[src/rtl/multicycle_mem_ctrl.sv]
// Memory-side stage between the multi-cycle control FSM and a
// variable-latency unified instruction/data memory.
//
// Each memory intent from the FSM (fetch, load, store) becomes one
// req/ack transaction. The FSM is frozen with stall until the
// transaction completes. Every transaction is bounded by a timeout,
// and an expired timeout raises a sticky bus error.
//
// Parameters:
//   TIMEOUT      max ACCESS cycles waiting for mem_ack (0 = no limit)
//   RESET_INSTR  instr reset value and value captured on a fetch timeout
//   ERR_DATA     data_reg value captured on a load timeout
//
// Ports:
//   clk, rst      clock (rising edge), async active-high reset
//   cpu_req       FSM is in a memory state; held while stall=1
//   cpu_we        1 = store, 0 = read
//   cpu_ir_write  read is an instruction fetch
//   cpu_adr       byte address (bits [1:0] ignored)
//   cpu_wdata     store data
//   err_clr       synchronous clear of bus_err
//   stall         freeze FSM state and PC update
//   instr         instruction register
//   data_reg      load data register
//   bus_err       sticky timeout flag
//   mem_req       registered memory request
//   mem_we        registered memory write enable
//   mem_adr       registered word-aligned address
//   mem_wdata     registered write data
//   mem_rdata     read data, valid with mem_ack
//   mem_ack       one-cycle completion pulse

module multicycle_mem_ctrl #(
    parameter int unsigned TIMEOUT     = 16,
    parameter logic [31:0] RESET_INSTR = 32'h00000013,
    parameter logic [31:0] ERR_DATA    = 32'h00000000
) (
    input  logic        clk,
    input  logic        rst,
    input  logic        cpu_req,
    input  logic        cpu_we,
    input  logic        cpu_ir_write,
    input  logic [31:0] cpu_adr,
    input  logic [31:0] cpu_wdata,
    input  logic        err_clr,
    output logic        stall,
    output logic [31:0] instr,
    output logic [31:0] data_reg,
    output logic        bus_err,
    output logic        mem_req,
    output logic        mem_we,
    output logic [31:0] mem_adr,
    output logic [31:0] mem_wdata,
    input  logic [31:0] mem_rdata,
    input  logic        mem_ack
);

    localparam logic [1:0] S_IDLE   = 2'd0;
    localparam logic [1:0] S_ACCESS = 2'd1;
    localparam logic [1:0] S_RESP   = 2'd2;

    localparam int CW = (TIMEOUT > 1) ? $clog2(TIMEOUT) : 1;
    localparam logic [CW-1:0] CNT_LAST = CW'(TIMEOUT - 1);

    logic [1:0]    state;
    logic          ir_flag;
    logic [CW-1:0] cnt;
    logic          timeout_hit;

    // Byte offset within the word is deliberately dropped.
    logic unused_adr_lsb;
    assign unused_adr_lsb = ^cpu_adr[1:0];

    // An ack in the expiry cycle takes priority over the timeout.
    assign timeout_hit = (TIMEOUT != 0) && (cnt == CNT_LAST) && !mem_ack;

    assign stall = ((state == S_IDLE) && cpu_req) || (state == S_ACCESS);

    always_ff @(posedge clk or posedge rst) begin
        if (rst) begin
            state     <= S_IDLE;
            ir_flag   <= 1'b0;
            cnt       <= '0;
            mem_req   <= 1'b0;
            mem_we    <= 1'b0;
            mem_adr   <= 32'h0;
            mem_wdata <= 32'h0;
            instr     <= RESET_INSTR;
            data_reg  <= 32'h0;
            bus_err   <= 1'b0;
        end else begin
            // Clear first so a same-cycle timeout below overrides it.
            if (err_clr) begin
                bus_err <= 1'b0;
            end
            case (state)
                S_IDLE: begin
                    if (cpu_req) begin
                        mem_adr   <= {cpu_adr[31:2], 2'b00};
                        mem_wdata <= cpu_wdata;
                        mem_we    <= cpu_we;
                        ir_flag   <= cpu_ir_write & ~cpu_we;
                        mem_req   <= 1'b1;
                        cnt       <= '0;
                        state     <= S_ACCESS;
                    end
                end
                S_ACCESS: begin
                    if (mem_ack) begin
                        if (!mem_we) begin
                            if (ir_flag) begin
                                instr <= mem_rdata;
                            end else begin
                                data_reg <= mem_rdata;
                            end
                        end
                        mem_req <= 1'b0;
                        mem_we  <= 1'b0;
                        state   <= S_RESP;
                    end else if (timeout_hit) begin
                        if (!mem_we) begin
                            if (ir_flag) begin
                                instr <= RESET_INSTR;
                            end else begin
                                data_reg <= ERR_DATA;
                            end
                        end
                        mem_req <= 1'b0;
                        mem_we  <= 1'b0;
                        bus_err <= 1'b1;
                        state   <= S_RESP;
                    end else begin
                        cnt <= cnt + 1'b1;
                    end
                end
                S_RESP: begin
                    state <= S_IDLE;
                end
                default: begin
                    state <= S_IDLE;
                end
            endcase
        end
    end

endmodule

[config.mk]
export PLATFORM = asap7
export DESIGN_NAME = multicycle_mem_ctrl
export DESIGN_NICKNAME = d
export VERILOG_FILES = /design/src/rtl/multicycle_mem_ctrl.sv
export SDC_FILE = /design/constraint.sdc
export NUM_CORES = 1
export LEC_CHECK = 0
export ABC_AREA = 1
export BUFFER_PORTS_ARGS = -buffer_cell BUFx4_ASAP7_75t_R
export CAP_MARGIN = 20
export CORE_MARGIN = 3
export CORE_UTILIZATION = 55
export CORNER = TC
export CTS_CLUSTER_SIZE = 24
export DETAILED_ROUTE_END_ITERATION = 7
export HOLD_SLACK_MARGIN = 3.0
export PLACE_DENSITY = 0.81
export SYNTH_ARGS = -nofsm -noshare
export SYNTH_HDL_FRONTEND = slang
export SYNTH_SLANG_ARGS = --single-unit
[constraint.sdc]
# times in ps, capacitances in fF
create_clock -name clk -period 874 [get_ports clk]
set_clock_uncertainty 10 [all_clocks]
set_input_delay 0 -clock clk [delete_from_list [all_inputs] [get_ports clk]]
set_output_delay 0 -clock clk [all_outputs]
set_load 10 [all_outputs]
==> results of run 1 <==
-- per-layer routing --
metal / wire, um / vias up / share of wire, %
M1: - / 3578 / -
M2: 976 / 5399 / 23
M3: 2250 / 940 / 54
M4: 456 / 281 / 11
M5: 469 / 0 / 11
M6: 0 / 0 / 0
M7: 0 / - / 0
-- worst min-delay path, delay by kind of cell --
family          cells  cell delay [ps]
compound gates      1                8
buf+inv             5               95
simple gates        1               11
-- power by group --
part / internal, mW / switching (mW) / total (mW)
logic: 0.254 / 0.490 / 0.744
registers: 0.265 / 0.0485 / 0.314
clock network: 0.105 / 0.0854 / 0.191
-- cell families after synthesis --
kind of cell,count (synthesis)
other,2
DFF,136
AOI/OAI and AO/OA,145
and+or+nand+nor,244
xor gates and xnor gates,1
buffers and inverters,190
-- worst max path at each step --
stage / startpoint / endpoint / cells after the start
4_1_cts: state[1] / instr[30] / 5
6_report: state[1] / instr[30] / 5
5_1_grt: state[0] / instr[28] / 6
3_3_place_gp: cnt[0] / data_reg[26] / 6
2_1_floorplan: rst / instr[0] / 1
3_5_place_dp: state[1] / instr[30] / 5
-- cell usage after synthesis (all sizes together) --
| library cell | number |
|---|---|
| AND2 | 33 |
| AND3 | 2 |
| AO21 | 68 |
| AO22 | 1 |
| AOI21 | 5 |
| BUF | 46 |
| DFFASRHQN | 136 |
| INV | 144 |
| NAND2 | 72 |
| NAND3 | 64 |
| NOR2 | 68 |
| NOR3 | 2 |
| OA21 | 1 |
| OAI21 | 70 |
| OR2 | 3 |
| TIEHI | 1 |
| TIELO | 1 |
| XOR2 | 1 |
-- final cells by class --
type / count / area, sq um
multi-input combinational: 390 / 45.2
clock buffer: 21 / 4.18
clock inverter: 10 / 1.40
tie: 138 / 6.04
fill: 642 / 20.1
inverter: 144 / 6.53
timing repair buffer: 657 / 55.3
sequential: 136 / 51.6
tap: 102 / 2.97
-- per-stage QoR --
stage	hold WS, ps	power, mW
2_1_floorplan	-2.85	0.811
3_3_place_gp	22.1	0.963
3_5_place_dp	22.5	0.969
4_1_cts	-38.1	1.20
5_1_grt	2.55	1.28
6_report	5.58	1.25
==> impl_metrics.json, run 1 <==
{
  "layout-drive-gt1-share_pct": 53.3,
  "rr_worst_depth": 5,
  "finalHoldViolCount": 0,
  "synthXorXnorAreaFrac_pct": 0.147,
  "synth_comb_area_leader": "simple AND/OR/NAND/NOR gates",
  "reg2reg_from": "state[1]",
  "rrSetupSlack_ps": 451,
  "cap_violations": 0,
  "power_density_nw_per_um2": 7210,
  "m3_usage_pct": 22.5,
  "cts_setup_buffers": 0,
  "path_class": "flip-flop to flip-flop",
  "area_growth_pct": 59.0,
  "path_buf_inv": 1,
  "syn_area_per_cell_sq_um": 0.152,
  "dpl_worst_slack_ps": 466,
  "final_cell_mix": "BUFx2 (420), BUFx4 (231), INVx1 (139)",
  "grt_pass1_wl_um": 4960,
  "cp-start-kind": "flip-flop",
  "die_h_um": 20.1,
  "wl_um": 4150,
  "setup-violations-final": 0,
  "status": "complete, no violations",
  "final_common_cell": "BUFx2",
  "dp_cells": 1145,
  "via_per_inst": 6.38,
  "yosysTopAreaCell": "DFFASRHQNx1",
  "fmax_mhz": 2370,
  "routedWlPerCell_um": 2.60,
  "cts_buffer_depth": 2,
  "critPathTopFamily": "simple AND/OR/NAND/NOR gates",
  "grt_use_m2_pct": 15.6,
  "grtUsagem4_pct": 4.56,
  "ys_ff_latch": 136,
  "grt_usage_pct": 9.89,
  "rows": 51,
  "grt_pass1_vias": 8436,
  "synthTopCellsByArea": "DFFASRHQNx1 (47%), NAND3x1 (9.4%), NAND2x2 (8.3%), OAI21x1 (7.5%), INVx1 (5.6%)",
  "layout.cells.non_filler": 1598,
  "synth_simple_gate_area_share_pct": 27.7,
  "setup_ws_ps": 451,
  "ys_types": 25,
  "syn_area_sq_um": 109,
  "cts.hold.buffers_added": 237,
  "clock_latency_ps": 85,
  "synthAdderAreaFrac_pct": 0,
  "num_antenna_cells": 0,
  "worst_path_most_repeated_cell": "NAND2x2",
  "path_cells": "NAND2x2 -> NOR3x2 -> INVx5 -> OAI21x1 -> NAND2x2",
  "hold_path_class": "primary input to flip-flop",
  "hpwlAfterDp_um": 2080,
  "finalCriticalPeriod_ps": 423,
  "dieArea_sq_um": 403,
  "worstPathMaxFanout": 33,
  "min_to": "mem_we",
  "cts_num_sinks": 136,
  "coreArea_sq_um": 193,
  "tns_ps": 0,
  "io_pins": 235,
  "num_vias": 10200,
  "cp_data_required_time_ps": 927,
  "drc_errors": 0,
  "finalCritPeriodShare_pct": 48.4,
  "ant_nets": 0,
  "cpMaxStageDelayCell": "NOR3x2",
  "cts_tree": "built",
  "arrival_ps": 476,
  "rsz0062_at_grt": "false",
  "synth_top_area_share_pct": 47.3,
  "final_nets": 1587,
  "overflow": 0,
  "start_util_pct": 56.4,
  "syn_inst": 718,
  "grt_max_degree": 129,
  "top_usage_layer": "M3",
  "hold_depth": 7,
  "post-route-cell-area_sq_um": 173,
  "utilization_pct": 89.6,
  "yosysWarnings": 1,
  "slew_violations": 0,
  "placed_cell_area_sq_um": 136,
  "first_pass_iters": 4,
  "cts_buffers": 17,
  "cts-root-buf": "BUFx4",
  "cts.clk_slew.worst_paths_ps": 17,
  "cp_slowest_stage_delay_ps": 105,
  "relSlewSlack_pct": 6.70,
  "place_congestion": 0.548,
  "seq_area_frac_synth_pct": 47.3,
  "drtIter0Drc": 225,
  "tightest_slew_ps": 299,
  "critPathCaptureType": "flip-flop",
  "synth_compound_area_share_pct": 13.7,
  "dieWidth_um": 20.1,
  "portBuffers": 230,
  "leakage_nw": 130,
  "holdCritStartpoint": "cpu_we",
  "vdd_drop_max_mv": 2.85,
  "reg2reg_to": "instr[30]",
  "cts_max_level": 4
}
Note: power is estimated with default switching activity, not from simulation.
==> run 2: changes to the inputs <==
Settings changed: CORE_UTILIZATION 55 to 49, PLACE_DENSITY 0.81 to 0.76.
Clock period 874 ps to 380 ps, I/O delays scaled along.
==> run 2 against run 1 <==
Compared with the run above: power is 130% higher; global-route usage is 1.3 points lower; utilization is 9.1 points lower; first-iteration DRC count is 26% lower; worst hold slack worse by 2.2 ps; flip-flop and latch count stayed put; non-clock buffer count is 12 higher; fmax is 26% higher; worst setup slack worse by 410 ps; register-to-register slack worse by 410 ps; critical path type unchanged; critical path depth stayed put; die area is 8.5% higher.
==> impl_metrics.json, run 2 (synthesized netlist as in run 1, its figures left out) <==
{
  "hold_path_class": "primary input to flip-flop",
  "cap_violations": 0,
  "final_common_cell": "BUFx2",
  "cts_buffer_depth": 2,
  "die_h_um": 20.9,
  "utilization_pct": 80.5,
  "io_pins": 235,
  "tightest_slew_ps": 214,
  "finalCriticalPeriod_ps": 337,
  "final_nets": 1599,
  "num_antenna_cells": 0,
  "post-route-cell-area_sq_um": 174,
  "fmax_mhz": 2970,
  "drt-m2-wl_um": 958,
  "coreArea_sq_um": 217,
  "arrival_ps": 404,
  "grt_pass1_vias": 8377,
  "portBuffers": 230,
  "cts_num_sinks": 136,
  "overflow": 0,
  "via_per_inst": 6.13,
  "final_cell_mix": "BUFx2 (429), BUFx4 (231), INVx1 (139)",
  "dieWidth_um": 20.9,
  "layout-drive-gt1-share_pct": 53.7,
  "num_vias": 9920,
  "wl_um": 3780,
  "cts_buffers": 17,
  "routedWlPerCell_um": 2.34,
  "hpwlAfterDp_um": 2130,
  "power_density_nw_per_um2": 16200,
  "layout.cells.non_filler": 1617,
  "drtIter0Drc": 167,
  "dieArea_sq_um": 437,
  "place_congestion": 0.535,
  "relSlewSlack_pct": 33.2,
  "wl_m3_um": 2020,
  "rsz0062_at_grt": "false",
  "grt_usage_pct": 8.56,
  "setup-violations-final": 0,
  "start_util_pct": 50.3,
  "drc_errors": 0,
  "wl_m4_um": 423,
  "finalHoldViolCount": 0,
  "vdd_drop_max_mv": 7.91,
  "tns_ps": 0,
  "cts_tree": "built",
  "leakage_nw": 131,
  "area_growth_pct": 60.0,
  "clock_latency_ps": 85,
  "slew_violations": 0,
  "cp_data_required_time_ps": 447,
  "first_pass_iters": 4,
  "dp_cells": 1156,
  "worstPathMaxFanout": 112,
  "cts_max_level": 4,
  "cp-start-kind": "flip-flop",
  "finalCritPeriodShare_pct": 88.6,
  "critPathCaptureType": "flip-flop",
  "path_class": "flip-flop to flip-flop",
  "rows": 54,
  "ant_nets": 0,
  "grt_max_degree": 113,
  "placed_cell_area_sq_um": 137,
  "p_total_mw": 2.83,
  "grt_pass1_wl_um": 4640,
  "cts.clk_slew.worst_paths_ps": 16,
  "status": "complete, no violations",
  "cts-root-buf": "BUFx4"
}
## run 2: changes by cell type in the layout (fill, tap and decap cells not counted)
| cell | delta |
|---|---|
| BUFx10 | -2 |
| BUFx2 | +9 |
| BUFx24 | -1 |
| BUFx3 | +3 |
| BUFx8 | +1 |
| CKINVDCx5p33 | -1 |
| CKINVDCx6p67 | +2 |
| INVx3 | -1 |
| INVx4 | +1 |
| INVx6 | +2 |
## run 2: layout make-up
| type | instances | area (sq um) |
|---|---|---|
| clock inverters | 13 | 2.03 |
| multi-input cells | 390 | 45.2 |
| flip-flops and latches | 136 | 51.6 |
| clock buffers | 19 | 3.62 |
| inverters | 144 | 6.53 |
| well taps | 108 | 3.15 |
| fillers | 810 | 42.2 |
| tie cells | 138 | 6.04 |
| repair buffers | 669 | 56.1 |
## run 2: path summary, 6_finish.rpt
kind / from / to / slack (ps) / cells past startpoint
worst max-delay path: state[1] / mem_wdata[17] / 43 / 5
worst min-delay path: cpu_req / cnt[3] / 3 / 5
worst max register to register: state[1] / mem_wdata[17] / 43 / 5
worst min register to register: instr[15] / instr[15] / 55 / 3
max in group asynchronous: rst / mem_wdata[28] / 235 / 9
min in group asynchronous: rst / instr[0] / 25 / 8
## run 2: routing by layer
| layer | vias up | GRT usage [%] |
|---|---|---|
| M1 | 3603 | - |
| M2 | 5269 | 14.8 |
| M3 | 784 | 18.5 |
| M4 | 260 | 3.69 |
| M5 | 4 | 4.84 |
| M6 | 0 | 0 |
| M7 | - | 0 |
## run 2: through the flow
| step | hold slack [ps] | worst slack (ps) |
|---|---|---|
| finish | 3.36 | 43.2 |
| global route | 2.36 | 53.1 |
| CTS | -39.0 | 79.3 |
| detailed placement | 21.7 | 83.8 |
| global placement | 21.4 | 85.7 |
| floorplan | -2.85 | 98.0 |
## run 2: critical path, stage by stage, from the launching register on
cell and delay [ps]:
DFFASRHQNx1 68, AND3x1 50, BUFx10 50, NOR2x1 36
AO21x1 31, BUFx2 23
## run 2: timing repair
action	in CTS	in global routing
hold endpoints to repair	200	114
hold buffers	240	189
setup buffers	0	0
## run 2: power breakdown
| part | leakage (nW) | internal, mW | total (mW) | switching (mW) |
|---|---|---|---|---|
| logic | 101 | 0.586 | 1.69 | 1.11 |
| registers | 22.3 | 0.610 | 0.714 | 0.104 |
| clock network | 7.09 | 0.217 | 0.423 | 0.206 |
==> run 3: changes to the inputs <==
Settings changed: CORE_ASPECT_RATIO set to 0.5.
==> run 3 against run 2 <==
Compared with the run above: cell count decreased by 1.7%; via count is 1.3% higher; critical path type unchanged; largest power group unchanged; wire length increased by 0.74%; design area shrank 0.69%; count of clock-buffer cells in the layout grew 3; first-iteration DRC count is 6.6% higher; non-clock buffer count is 5 higher; sequential share of layout area up 0.21 points; largest cell class unchanged.
==> impl_metrics.json, run 3 (synthesized netlist as in run 1, its figures left out) <==
{
  "cts_setup_buffers": 0,
  "area_growth_pct": 58.9,
  "dpl_worst_slack_ps": 69.5,
  "reg2reg_to": "mem_wdata[7]",
  "crit_start": "state[1]",
  "critPathCaptureType": "flip-flop",
  "swShare_pct": 49.4,
  "ant_nets": 0,
  "hold_depth": 6,
  "path_buf_inv": 2,
  "finalCritPeriodShare_pct": 88.9,
  "cp_slowest_stage_delay_ps": 69,
  "post-route-cell-area_sq_um": 173,
  "cpMaxStageDelayCell": "DFFASRHQNx1",
  "grt_max_degree": 125,
  "worstPathMaxFanout": 124,
  "cts-root-buf": "BUFx4",
  "fmax_mhz": 2960,
  "tns_ps": 0,
  "rows": 38,
  "die_h_um": 16.5,
  "wl_um": 3810,
  "cts_max_level": 4,
  "drc_errors": 0,
  "holdCritStartpoint": "cpu_wdata[5]",
  "arrival_ps": 406,
  "final_cell_mix": "BUFx2 (434), BUFx4 (231), INVx1 (139)",
  "rr_worst_depth": 5,
  "rrSetupSlack_ps": 42,
  "setup_ws_ps": 42.2,
  "grt_usage_pct": 8.39,
  "rsz0062_at_grt": "false",
  "cp_data_required_time_ps": 448,
  "leakage_nw": 131,
  "portBuffers": 230,
  "pwr-share-comb_pct": 59.9,
  "cts.hold.buffers_added": 234,
  "cts.clk_slew.worst_paths_ps": 16,
  "grt_pass1_vias": 8328,
  "dieArea_sq_um": 448,
  "setup-violations-final": 0,
  "power_density_nw_per_um2": 16400,
  "clock_latency_ps": 85,
  "dp_cells": 1124,
  "path_class": "flip-flop to flip-flop",
  "layout-drive-gt1-share_pct": 53.8,
  "cts_tree": "built",
  "num_antenna_cells": 0,
  "tightest_slew_ps": 192,
  "fill_cells": 790,
  "cap_violations": 0,
  "path_cells": "AND3x1 -> BUFx10 -> NOR2x1 -> AO21x1 -> BUFx2",
  "slew_violations": 0,
  "min_to": "mem_wdata[5]",
  "first_pass_iters": 4,
  "io_pins": 235,
  "clkPwrFrac_pct": 14.9,
  "layout.cells.non_filler": 1589,
  "placed_cell_area_sq_um": 136,
  "cts_buffer_depth": 2,
  "reg2reg_from": "state[1]",
  "hpwlAfterDp_um": 2100,
  "drtIter0Drc": 178,
  "seq_power_share_pct": 25.2,
  "cts_buffers": 17,
  "routedWlPerCell_um": 2.40,
  "final_common_cell": "BUFx2",
  "p_int_mw": 1.43,
  "relSlewSlack_pct": 40.1,
  "start_util_pct": 50.4,
  "p_sw_mw": 1.40,
  "place_congestion": 0.537,
  "finalCriticalPeriod_ps": 338,
  "dieWidth_um": 27.1,
  "via_per_inst": 6.33,
  "cts_num_sinks": 136,
  "final_nets": 1604,
  "overflow": 0,
  "critPathTopFamily": "simple AND/OR/NAND/NOR gates",
  "coreArea_sq_um": 216,
  "num_vias": 10100,
  "whs_ps": 7.79,
  "vdd_drop_max_mv": 8.99,
  "hold_path_class": "primary input to flip-flop",
  "status": "complete, no violations",
  "grt_pass1_wl_um": 4750,
  "cp-start-kind": "flip-flop",
  "finalHoldViolCount": 0
}
## run 3: changes by cell type in the layout (fill, tap and decap cells not counted)
cell          delta
BUFx2            +5
INVx5            +1
CKINVDCx6p67     -2
BUFx10           +2
INVx3            +3
BUFx6f           +2
CKINVDCx5p33     -1
INVx6            -4
BUFx3            -1
INVx4            -1
## run 3: how the worst max path moves through the flow
stage | end | slack [ps] | depth (start not counted)
5_1_grt | mem_adr[12] | 45 | 5
6_report | mem_wdata[7] | 42 | 5
3_5_place_dp | data_reg[0] | 70 | 5
3_3_place_gp | data_reg[7] | 74 | 5
2_1_floorplan | data_reg[0] | 98 | 6
4_1_cts | data_reg[0] | 71 | 5
## run 3: final cells by class
type	count	area (sq um)	area share, %
flip-flops and latches	136	51.6	29.8
well taps	76	2.22	1.28
multi-input cells	390	45.2	26.1
inverters	144	6.53	3.77
repair buffers	674	56.5	32.6
clock buffers	22	4.23	2.44
clock inverters	9	0.773	0.446
tie cells	138	6.04	3.49
## run 3: per-stage QoR
step                      power (mW)  util [%]
after global placement          2.22      63.1
after detailed placement        2.23      63.1
after CTS                       2.76      73.4
final                           2.83      80.1
after global routing            2.91      80.1
after floorplan                 1.86         -
## run 3: worst register-to-register path, stage by stage (launching register included)
cell and delay [ps]:
DFFASRHQNx1 69, AND3x1 52, BUFx10 60, NOR2x1 86, AO21x1 31, BUFx2 22
## run 3: power by group through the flow
stage / combinational [mW] / clock [mW] / sequential, mW
floorplan: 1.16 / 0 / 0.702
global placement: 1.51 / 0 / 0.708
detailed placement: 1.52 / 0 / 0.711
CTS: 1.64 / 0.419 / 0.703
global route: 1.75 / 0.436 / 0.720
finish: 1.70 / 0.422 / 0.714
## run 3: layer usage
metal / vias to the layer above / wire length (um) / GRT usage [%]
M2: 5305 / 1050 / 15.0
M7: - / 0 / 0
M6: 0 / 0 / 0
M1: 3612 / - / -
M3: 902 / 2010 / 17.2
M4: 232 / 430 / 3.83
M5: 0 / 312 / 5.08
